===== config.mk =====
export PLATFORM = asap7
export DESIGN_NAME = rr_arbiter8_flat
export DESIGN_NICKNAME = d
export VERILOG_FILES = /design/src/rtl/rr_arbiter8_if.sv /design/src/rtl/rr_arbiter8.sv /design/src/flat_wrapper.sv
export SDC_FILE = /design/constraint.sdc
export NUM_CORES = 1
export LEC_CHECK = 0
export ABC_CLOCK_PERIOD_IN_PS = 730
export BUFFER_PORTS_ARGS = -buffer_cell BUFx2_ASAP7_75t_R
export CAP_MARGIN = 5
export CORE_ASPECT_RATIO = 0.9
export CORE_MARGIN = 1
export CORE_UTILIZATION = 45
export CORNER = TC
export CTS_CLUSTER_DIAMETER = 40
export DETAILED_ROUTE_END_ITERATION = 12
export PLACE_DENSITY = 0.66
export SLEW_MARGIN = 25
export SYNTH_ARGS = -nofsm -noshare
export SYNTH_HDL_FRONTEND = slang
export SYNTH_SLANG_ARGS = --single-unit

===== constraint.sdc =====
# times in ps, capacitances in fF
create_clock -name clk -period 730 [get_ports clk]
set_input_delay 36.5 -clock clk [delete_from_list [all_inputs] [get_ports clk]]
set_output_delay 36.5 -clock clk [all_outputs]
set_load 10 [all_outputs]

===== src/rtl/rr_arbiter8_if.sv =====
// rr_arbiter8_if: request/grant bundle between requesters (master) and the arbiter (slave)
interface rr_arbiter8_if #(
  parameter int N   = 8,
  parameter int IDW = $clog2(N)
);
  logic           en;
  logic           fixed_pri;
  logic [N-1:0]   req;
  logic [N-1:0]   gnt;
  logic [IDW-1:0] gnt_id;
  logic           gnt_valid;
  logic           timeout;
  modport master (output en, fixed_pri, req, input gnt, gnt_id, gnt_valid, timeout);
  modport slave  (input en, fixed_pri, req, output gnt, gnt_id, gnt_valid, timeout);
endinterface


===== src/rtl/rr_arbiter8.sv =====
// rr_arbiter8: round-robin / fixed-priority arbiter with held registered grant; define ARB_TIMEOUT_EN for forced revoke after MAX_HOLD cycles
module rr_arbiter8 #(
  parameter int N        = 8,
  parameter int IDW      = $clog2(N),
  parameter int MAX_HOLD = 16
) (
  input logic          clk,
  input logic          rst,
  rr_arbiter8_if.slave bus
);
  typedef enum logic {IDLE, GRANT} state_t;
  if (N < 2 || N > 16 || MAX_HOLD < 1) begin : g_cfg
    $error("rr_arbiter8: unsupported N or MAX_HOLD");
  end
  state_t         state_q, state_d;
  logic [N-1:0]   gnt_q, gnt_d, cand;
  logic [IDW-1:0] id_q, id_d, ptr_q, ptr_d, nxt, arb_ptr, win;
  logic           expire;
  function automatic logic [IDW-1:0] pick(input logic [N-1:0] r, input logic [IDW-1:0] p, input logic fp);
    logic [IDW-1:0] w, k;
    w = '0;
    for (int i = 0; i < N; i++) if (fp && r[i]) w = IDW'(i);
    for (int i = N - 1; i >= 0; i--) begin
      k = IDW'((int'(p) + i) % N);
      if (!fp && r[k]) w = k;
    end
    return w;
  endfunction
  // During a grant the next decision excludes the owner and scans from just past it
  assign nxt     = (int'(id_q) == N - 1) ? '0 : id_q + 1'b1;
  assign cand    = (state_q == GRANT) ? bus.req & ~gnt_q : bus.req;
  assign arb_ptr = (state_q == GRANT) ? nxt : ptr_q;
  assign win     = pick(cand, arb_ptr, bus.fixed_pri);
`ifdef ARB_TIMEOUT_EN
  localparam int CW = $clog2(MAX_HOLD + 1);
  logic [CW-1:0] cnt_q, cnt_d;
  logic          timeout_q, timeout_d;
  assign expire = state_q == GRANT && bus.req[id_q] && cnt_q == CW'(MAX_HOLD - 1);
  // Hold counter runs while the owner keeps its grant, clears on any new decision
  always_comb begin
    cnt_d     = (state_q == GRANT && bus.req[id_q] && !expire) ? cnt_q + 1'b1 : '0;
    timeout_d = expire;
  end
  // Hold counter and revoke pulse registers
  always_ff @(posedge clk) begin
    cnt_q     <= rst ? '0 : cnt_d;
    timeout_q <= rst ? 1'b0 : timeout_d;
  end
  assign bus.timeout = timeout_q;
`else
  assign expire      = 1'b0;
  assign bus.timeout = 1'b0;
`endif
  // Next grant: issue from IDLE, hold while owned, hand over or go idle on release/revoke
  always_comb begin
    state_d = state_q;
    gnt_d   = gnt_q;
    id_d    = id_q;
    ptr_d   = ptr_q;
    if (state_q == IDLE) begin
      if (bus.en && |bus.req) begin
        state_d = GRANT;
        gnt_d   = N'(1) << win;
        id_d    = win;
      end
    end else if (!bus.req[id_q] || expire) begin
      ptr_d = nxt;
      if (bus.en && |cand) begin
        gnt_d = N'(1) << win;
        id_d  = win;
      end else if (!(bus.en && expire)) begin
        state_d = IDLE;
        gnt_d   = '0;
        id_d    = '0;
      end
    end
  end
  // Grant, owner index and rotation pointer registers
  always_ff @(posedge clk) begin
    if (rst) begin
      state_q <= IDLE;
      gnt_q   <= '0;
      id_q    <= '0;
      ptr_q   <= '0;
    end else begin
      state_q <= state_d;
      gnt_q   <= gnt_d;
      id_q    <= id_d;
      ptr_q   <= ptr_d;
    end
  end
  assign bus.gnt       = gnt_q;
  assign bus.gnt_id    = id_q;
  assign bus.gnt_valid = state_q == GRANT;
endmodule


===== src/flat_wrapper.sv =====
// flat-port wrapper written by rule: the top's interface ports become plain ports
module rr_arbiter8_flat 
#(
  parameter int N        = 8,
  parameter int IDW      = $clog2(N),
  parameter int MAX_HOLD = 16
)
  (clk, rst, bus_en, bus_fixed_pri, bus_req, bus_gnt, bus_gnt_id, bus_gnt_valid, bus_timeout);
  rr_arbiter8_if #(.N(N), .IDW(IDW)) bus_i ();
  input logic clk;
  input logic rst;
  input wire logic [$bits(bus_i.en)-1:0] bus_en;
  input wire logic [$bits(bus_i.fixed_pri)-1:0] bus_fixed_pri;
  input wire logic [$bits(bus_i.req)-1:0] bus_req;
  output wire logic [$bits(bus_i.gnt)-1:0] bus_gnt;
  output wire logic [$bits(bus_i.gnt_id)-1:0] bus_gnt_id;
  output wire logic [$bits(bus_i.gnt_valid)-1:0] bus_gnt_valid;
  output wire logic [$bits(bus_i.timeout)-1:0] bus_timeout;
  assign bus_i.en = bus_en;
  assign bus_i.fixed_pri = bus_fixed_pri;
  assign bus_i.req = bus_req;
  assign bus_gnt = bus_i.gnt;
  assign bus_gnt_id = bus_i.gnt_id;
  assign bus_gnt_valid = bus_i.gnt_valid;
  assign bus_timeout = bus_i.timeout;
  rr_arbiter8 #(.N(N), .IDW(IDW), .MAX_HOLD(MAX_HOLD)) u_core (.clk(clk), .rst(rst), .bus(bus_i));
endmodule

==> qor.csv, run 1 <==
metric,value,unit
status,"finished, final reports clean",
post-synth top area share,14.35,%
worst stage delay on the critical path,106,ps
worst min-delay path class,in -> reg,
M4 WL,70,um
final worst path period share,78.16,%
CP Data Arrival Time,603,ps
first-pass GRT wire length,1141,um
gr usage total,8.399,%
I/O pin count,25,
DRC Markers,0,
M2 WL,296,um
Vias,2654,
"Net Count, Synth",280,
CP cell instances,BUFx3 -> AND2x2 -> AO21x1 -> AO32x1 -> NOR2x1 -> OA22x2 -> AND2x2 -> OA211x2 -> OAI21x1 -> AND4x1 -> AO32x2,
placed cells,333,
Via-to-Cell Ratio,7.875,
reg2reg start,u_core.bus.gnt_valid,
CP Launch Point,u_core.bus.gnt_valid,
hold slack final,2.890,ps
Synth area leader,DFFHQNx1,
synthesized area,30.47,um^2
number of synthesized register bits,15,
post-layout util,50.18,%
Hold Path Origin,rst,
FF+latch area,4.374,um^2
max cap viols,0,
Starting Density,46.65,%
CTS tree,built,
Worst Tran Pin Value,136.2,ps
RD Place Congestion,0.5856,
Die W,10.67,um
Max Slew Vio Count,0,
Post-CTS Setup Bufs,0,
PD cells,7848,nW/um^2
Lkg Pwr,25.62,nW
min cycle time layout,570.6,ps
RSZ-0062 raised after global routing,false,
Port Buffers,23,
Antenna Nets Post-Route,0,
Worst setup EP type,flop,
CTS Root Cell,BUFx2,
post-synth cell types,37,
Antenna Diode Count,0,
Mean Syn Cell Area,0.1137,um^2
CP startpoint kind,flop,
Multi-input gate area,23.74,um^2
post-CTS resize count,0,
largest net degree at the start of global routing,18,
Final Non-Filler Cells,337,
Die Height,9.807,um
Row Count,28,
Worst slew margin,57.43,%
Longest Clk Path Bufs,2,
gr ovfl total,0,
total power,0.2572,mW
Core ar.,65.32,um^2
latest clock arrival within the worst-skew pair,44,ps
drt wl/cell,2.116,um
CTS Buf Count,3,
Nets,294,
Pre-Repair DR Iteration Count,4,
Final Hold Vio Count,0,
Hold Buf Count CTS,0,
Fin Setup TNS,0,ps
"Seq/Total Area, Yosys",14.35,%
largest cells by area after synthesis,"DFFHQNx1, OA21x2, AND2x2",
Worst EP required,763,ps
final setup fails,0,
vias in the first global route,2375,
"Area growth, synth to finish",7.560,%
DRT Wirelength,713,um
filler instances,361,
dpl hpwl,573.8,um
H-Tree Depth,1,
fmax,1.753,GHz
CP Class,reg -> reg,
Worst VDD drop,1.411,mV
"Slowest-stage cell, CP",DFFHQNx1,
clk_skew,4.105,ps
warnings from Yosys,1,
initial detailed-routing violation count,51,
M3 Routed Length,327,um
number of sinks on the clock net,15,
clock transition at the registers of the reported paths,27,ps
Synth Instances,268,
CP max FO,17,
most frequent CP cell,AND2x2,
die area,104.7,um^2
share of post-route cells with drive strength above 1,41.28,%
Yosys cell counts (all sizes together):
master and count:
AOI22 2, OA21 26, TIELO 1, OAI22 4
AOI211 5, NOR2 9, AND2 24, OA211 9
OA31 1, AO22 1, OA22 3, NAND3 1
OR3 7, XNOR2 3, AO21 24, AND3 13
DFFHQN 15, AOI21 13, OR2 13, AO221 7
AO31 4, AO211 1, NAND2 17, NOR3 2
OR5 1, BUF 15, OAI21 8, AND4 4
AO32 14, INV 18, OR4 3
worst max-delay path, delay by kind of cell, from the launching register on:
kind | cells | cell delay (ps)
buffers and inverters | 1 | 51
and+or+nand+nor | 4 | 134
AOI/OAI and AO/OA | 6 | 264
DFF | 1 | 106
registers in the layout, indices dropped and copies added (netlist names):
signal	cells
u_core.bus.gnt	8
u_core.bus.gnt_id	3
u_core.bus.gnt_valid	1
u_core.ptr_q	3
where the power goes:
part,internal [mW],switching [mW]
Sequential,0.0349,0.0101
Combinational,0.0819,0.112
Clock,0.00994,0.00802
Total,0.127,0.130
layer usage:
layer,share of wire (%),up-vias,track usage (%)
M1,-,1026,-
M2,42,1428,21.24
M3,46,180,15.84
M4,9.8,20,1.615
M5,2.5,0,1.949
M6,0,0,0
M7,0,-,0
per-stage QoR:
stage	worst slack, ps	instance area (um^2)
after floorplan	285.7	30.47
after global placement	170.5	32.35
after detailed placement	164.8	32.35
after CTS	164.4	32.78
after global routing	140.4	32.78
final	159.4	32.78
cell type report:
type	instances	share of cell area, %
tie	1	0.1335
clock buffer	4	1.290
tap	56	4.982
sequential	15	13.35
multi-input combinational	219	72.42
timing repair buffer	24	5.383
inverter	18	2.447
placed cells by master (no fill, tap or decap), types with 10 or more instances in the layout:
master / count
BUFx2: 26
AO21x1: 24
AOI21x1: 13
AND3x1: 13
AO32x1: 10
OR2x2: 13
AND2x2: 24
OA21x2: 26
DFFHQNx1: 15
NAND2x1: 17
INVx1: 17
worst paths after layout:
check	slack, ps	endpoint	cells after the start
max	159	u_core.bus.gnt[3]	11
min	3	u_core.bus.gnt_id[1]	2
max reg2reg	159	u_core.bus.gnt[3]	11
min reg2reg	75	u_core.bus.gnt[6]	2
kinds of logic (layout without fill, tap and decap cells):
family / Yosys count / count (layout) / share of synthesized area, %
AND/OR/NAND/NOR: 94 / 94 / 28.13
XOR/XNOR: 3 / 3 / 1.627
other: 1 / 1 / 0.1435
AO/OA/AOI/OAI: 122 / 122 / 48.13
flip-flops: 15 / 15 / 14.35
buffers and inverters: 33 / 46 / 7.608
Note: power is estimated with default switching activity, not from simulation.
==> inputs of run 2 (changes only) <==
- ABC_CLOCK_PERIOD_IN_PS: 730 -> 547
- clock period: 730 -> 547 ps (I/O delays scaled with it)
==> qor.csv, run 2 (synthesis gave the netlist of run 1 again) <==
metric,value,unit
status,"finished, final reports clean",
Hold Path Origin,rst,
I/O pin count,25,
Worst VDD drop,1.742,mV
RD Place Congestion,0.6096,
Antenna Nets Post-Route,0,
filler instances,347,
CP Launch Point,u_core.bus.gnt_id[1],
gr usage total,8.338,%
Gate power share,78.0,%
share of post-route cells with drive strength above 1,41.90,%
Worst setup EP type,flop,
M3 Routed Length,337,um
reg2reg start,u_core.bus.gnt_id[1],
CP Class,reg -> reg,
"Area growth, synth to finish",7.943,%
H-Tree Depth,1,
M4 WL,80,um
FF+latch area,4.374,um^2
"most common cell after layout, fill and taps aside",BUFx2,
fmax,2.016,GHz
Nets,297,
"commonest non-fill, non-tap cells in the layout","BUFx2, OA21x2, AND2x2, AO21x1",
Multi-input gate area,23.74,um^2
Antenna Diode Count,0,
Pre-Repair DR Iteration Count,4,
Die Height,9.807,um
placed cells,335,
clock transition at the registers of the reported paths,26,ps
Longest Clk Path Bufs,2,
worst min-delay path class,in -> reg,
number of sinks on the clock net,15,
Port Buffers,23,
Worst Tran Pin Value,100.5,ps
Die W,10.67,um
final worst path period share,90.66,%
post-CTS resize count,0,
max cap viols,0,
first-pass GRT wire length,1149,um
Vias,2686,
drt wl/cell,2.129,um
Post-CTS Setup Bufs,0,
M2 Use GR,21.32,%
CP max FO,10,
largest net degree at the start of global routing,20,
Starting Density,46.65,%
DRC Markers,0,
initial detailed-routing violation count,39,
clk_skew,2.903,ps
sw power,0.1729,mW
dpl hpwl,590.4,um
internal cell power,0.1648,mW
Core ar.,65.32,um^2
RSZ-0062 raised after global routing,false,
vias in the first global route,2378,
Worst slew margin,68.59,%
Lkg Pwr,25.74,nW
switching portion of total power,51.20,%
Final Non-Filler Cells,340,
CP Data Arrival Time,526,ps
CTS Root Cell,BUFx2,
grt peak-use layer,M2,
die area,104.7,um^2
Row Count,28,
CTS Buf Count,3,
grt M4 use,1.733,%
total power,0.3378,mW
Worst EP required,578,ps
DRT Wirelength,724,um
GR Util M3,15.66,%
Fin Setup TNS,0,ps
Max Slew Vio Count,0,
Via-to-Cell Ratio,7.900,
latest clock arrival within the worst-skew pair,42,ps
CTS tree,built,
gr ovfl total,0,
Clock Power Share,5.0,%
M2 WL,290,um
final setup fails,0,
Final Hold Vio Count,0,
PD cells,10270,nW/um^2
CP startpoint kind,flop,
power share of the sequential group,17.0,%
min cycle time layout,495.9,ps
number of flip-flops in the largest register,8,
-- run 2: stage by stage --
stage                     util, %  setup slack (ps)  hold slack (ps)  area (um^2)
final                       50.36             51.08            10.01        32.89
after global routing        50.36             38.33            10.50        32.89
after CTS                   50.36             58.03            10.28        32.89
after detailed placement    49.80             58.51            45.03        32.53
after global placement      49.80             61.40            44.34        32.53
after floorplan                 -             102.7            22.06        30.47
-- run 2: area by class of cell --
| type | count | area share (%) |
|---|---|---|
| tie cells | 1 | 0.1330 |
| inverters | 18 | 2.438 |
| well taps | 56 | 4.965 |
| repair buffers | 27 | 6.117 |
| multi-input cells | 219 | 72.16 |
| clock buffers | 4 | 0.8865 |
| flip-flops and latches | 15 | 13.30 |
-- run 2: power groups by stage --
| stage | sequential (mW) | clock [mW] | combinational (mW) |
|---|---|---|---|
| finish | 0.0574 | 0.0170 | 0.263 |
| global route | 0.0581 | 0.0180 | 0.273 |
| CTS | 0.0573 | 0.0174 | 0.262 |
| detailed placement | 0.0589 | 0 | 0.260 |
| global placement | 0.0589 | 0 | 0.262 |
| floorplan | 0.0532 | 0 | 0.241 |
-- run 2: what timing repair did --
item / CTS / global route
hold buffers: 1 / 0
hold endpoints to repair: 1 / 0
endpoints found under the setup margin: 0 / 0
-- run 2: worst paths after layout --
check | end | cells past startpoint | slack (ps)
setup / recovery | u_core.bus.gnt[0] | 11 | 51
hold / removal | u_core.bus.gnt_id[1] | 3 | 10
setup reg to reg | u_core.bus.gnt[0] | 11 | 51
hold reg to reg | u_core.bus.gnt[6] | 2 | 75
-- run 2: routing by layer --
metal / part of all wire (%) / vias up
M1: - / 1033
M4: 11 / 19
M7: 0 / -
M2: 40 / 1429
M5: 2.1 / 0
M6: 0 / 0
M3: 47 / 205
-- run 2: worst max-delay path, cell delays in order (launching register included) --
cell      delay, ps
DFFHQNx1         81
XNOR2x1          53
AO21x1           56
BUFx3            40
AOI211x1         23
AOI211x1         31
AOI22x1          27
AND2x2           30
OA211x2          38
OAI21x1          23
AND4x1           44
AO32x2           33
==> inputs of run 3 (changes only) <==
==> constraint.sdc (replaced) <==
# times in ps, capacitances in fF
create_clock -name clk -period 547 [get_ports clk]
set_input_delay 54.7 -clock clk [delete_from_list [all_inputs] [get_ports clk]]
set_output_delay 54.7 -clock clk [all_outputs]
set_load 10 [all_outputs]
==> qor.csv, run 3 (synthesis gave the netlist of run 1 again) <==
metric,value,unit
CTS Root Cell,BUFx2,
"Area growth, synth to finish",7.704,%
Nets,296,
min cycle time layout,496.6,ps
number of sinks on the clock net,15,
Row Count,28,
max cap viols,0,
largest net degree at the start of global routing,20,
DRC Markers,0,
clk_skew,2.795,ps
Worst slew margin,68.62,%
Via-to-Cell Ratio,7.991,
worst min-delay path class,in -> reg,
Port Buffers,23,
Post-CTS Setup Bufs,0,
Die Height,9.807,um
Max Slew Vio Count,0,
final worst path period share,90.79,%
Die W,10.67,um
CTS tree,built,
Worst VDD drop,1.745,mV
"commonest non-fill, non-tap cells in the layout","BUFx2, OA21x2, AND2x2, AO21x1",
vias in the first global route,2378,
hold endpoint,u_core.bus.gnt_id[1],
Critical R2R Capture,u_core.bus.gnt[0],
Antenna Nets Post-Route,0,
DRT Wirelength,724,um
H-Tree Depth,1,
final worst slack,50.37,ps
initial detailed-routing violation count,66,
pre-CTS WS,58.51,ps
gr ovfl total,0,
Final Hold Vio Count,0,
WHS Path Cells,2,
RD Place Congestion,0.6096,
Lkg Pwr,25.67,nW
Starting Density,46.65,%
reg2reg start,u_core.bus.gnt_id[1],
total power,0.3378,mW
dpl hpwl,590.4,um
CTS Buf Count,3,
clock transition at the registers of the reported paths,25,ps
CP Class,reg -> reg,
dpl cell area,32.53,um^2
die area,104.7,um^2
post-CTS resize count,0,
Worst EP required,577,ps
number of flip-flops in the largest register,8,
CP max FO,10,
Pre-Repair DR Iteration Count,3,
"most common cell after layout, fill and taps aside",BUFx2,
CP startpoint kind,flop,
Worst Tran Pin Value,100.4,ps
gr usage total,8.338,%
CP Launch Point,u_core.bus.gnt_id[1],
design area,32.82,um^2
Antenna Diode Count,0,
Hold Buf Count CTS,0,
r2r worst-path depth,11,
CP Data Arrival Time,527,ps
Vias,2709,
R2R setup slack,50,ps
status,"finished, final reports clean",
Hold Path Origin,rst,
first-pass GRT wire length,1149,um
Fin Setup TNS,0,ps
Worst setup EP type,flop,
I/O pin count,25,
RSZ-0062 raised after global routing,false,
drt wl/cell,2.136,um
fmax,2.014,GHz
final setup fails,0,
latest clock arrival within the worst-skew pair,42,ps
PD cells,10290,nW/um^2
Longest Clk Path Bufs,2,
Core ar.,65.32,um^2
share of post-route cells with drive strength above 1,41.70,%
==> run 3: final cells by class <==
type,count,area (um^2)
fill,347,32.50
tap,56,1.633
inverter,18,0.8019
multi-input combinational,219,23.74
tie,1,0.04374
timing repair buffer,26,1.939
sequential,15,4.374
clock buffer,4,0.2916
==> run 3: metal layers <==
layer	wire length, um	part of all wire [%]	vias up	GRT usage (%)
M7	0	0	-	0
M6	0	0	0	0
M5	15	2.1	0	1.631
M4	80	11	20	1.733
M3	336	46	209	15.66
M2	290	40	1449	21.32
M1	-	-	1031	-
==> run 3: where the power goes <==
group / leakage [nW] / switching (mW) / total (mW) / internal (mW)
combinational: 22.1 / 0.153 / 0.263 / 0.111
sequential: 3.33 / 0.0108 / 0.0574 / 0.0466
clock: 0.273 / 0.00959 / 0.0170 / 0.00743
==> run 3: critical path: stages (launching register included) <==
cell      delay, ps
DFFHQNx1         81
XNOR2x1          53
AO21x1           57
BUFx3            40
AOI211x1         23
AOI211x1         31
AOI22x1          27
AND2x2           30
OA211x2          38
OAI21x1          23
AND4x1           44
AO32x2           33
==> run 3: through the flow <==
stage	util (%)	cells	hold WS (ps)
floorplan	-	268	49.41
global placement	49.80	335	71.69
detailed placement	49.80	335	72.38
CTS	50.25	339	22.24
global route	50.25	339	22.50
finish	50.25	339	22.42
==> run 3: how the worst max path moves through the flow <==
stage,cells after the start,slack (ps),endpoint
final,11,50,u_core.bus.gnt[0]
after global routing,10,38,u_core.bus.gnt[0]
after CTS,11,58,u_core.bus.gnt[1]
after detailed placement,11,59,u_core.bus.gnt[1]
after global placement,10,61,u_core.bus.gnt[0]
after floorplan,11,103,u_core.bus.gnt[2]
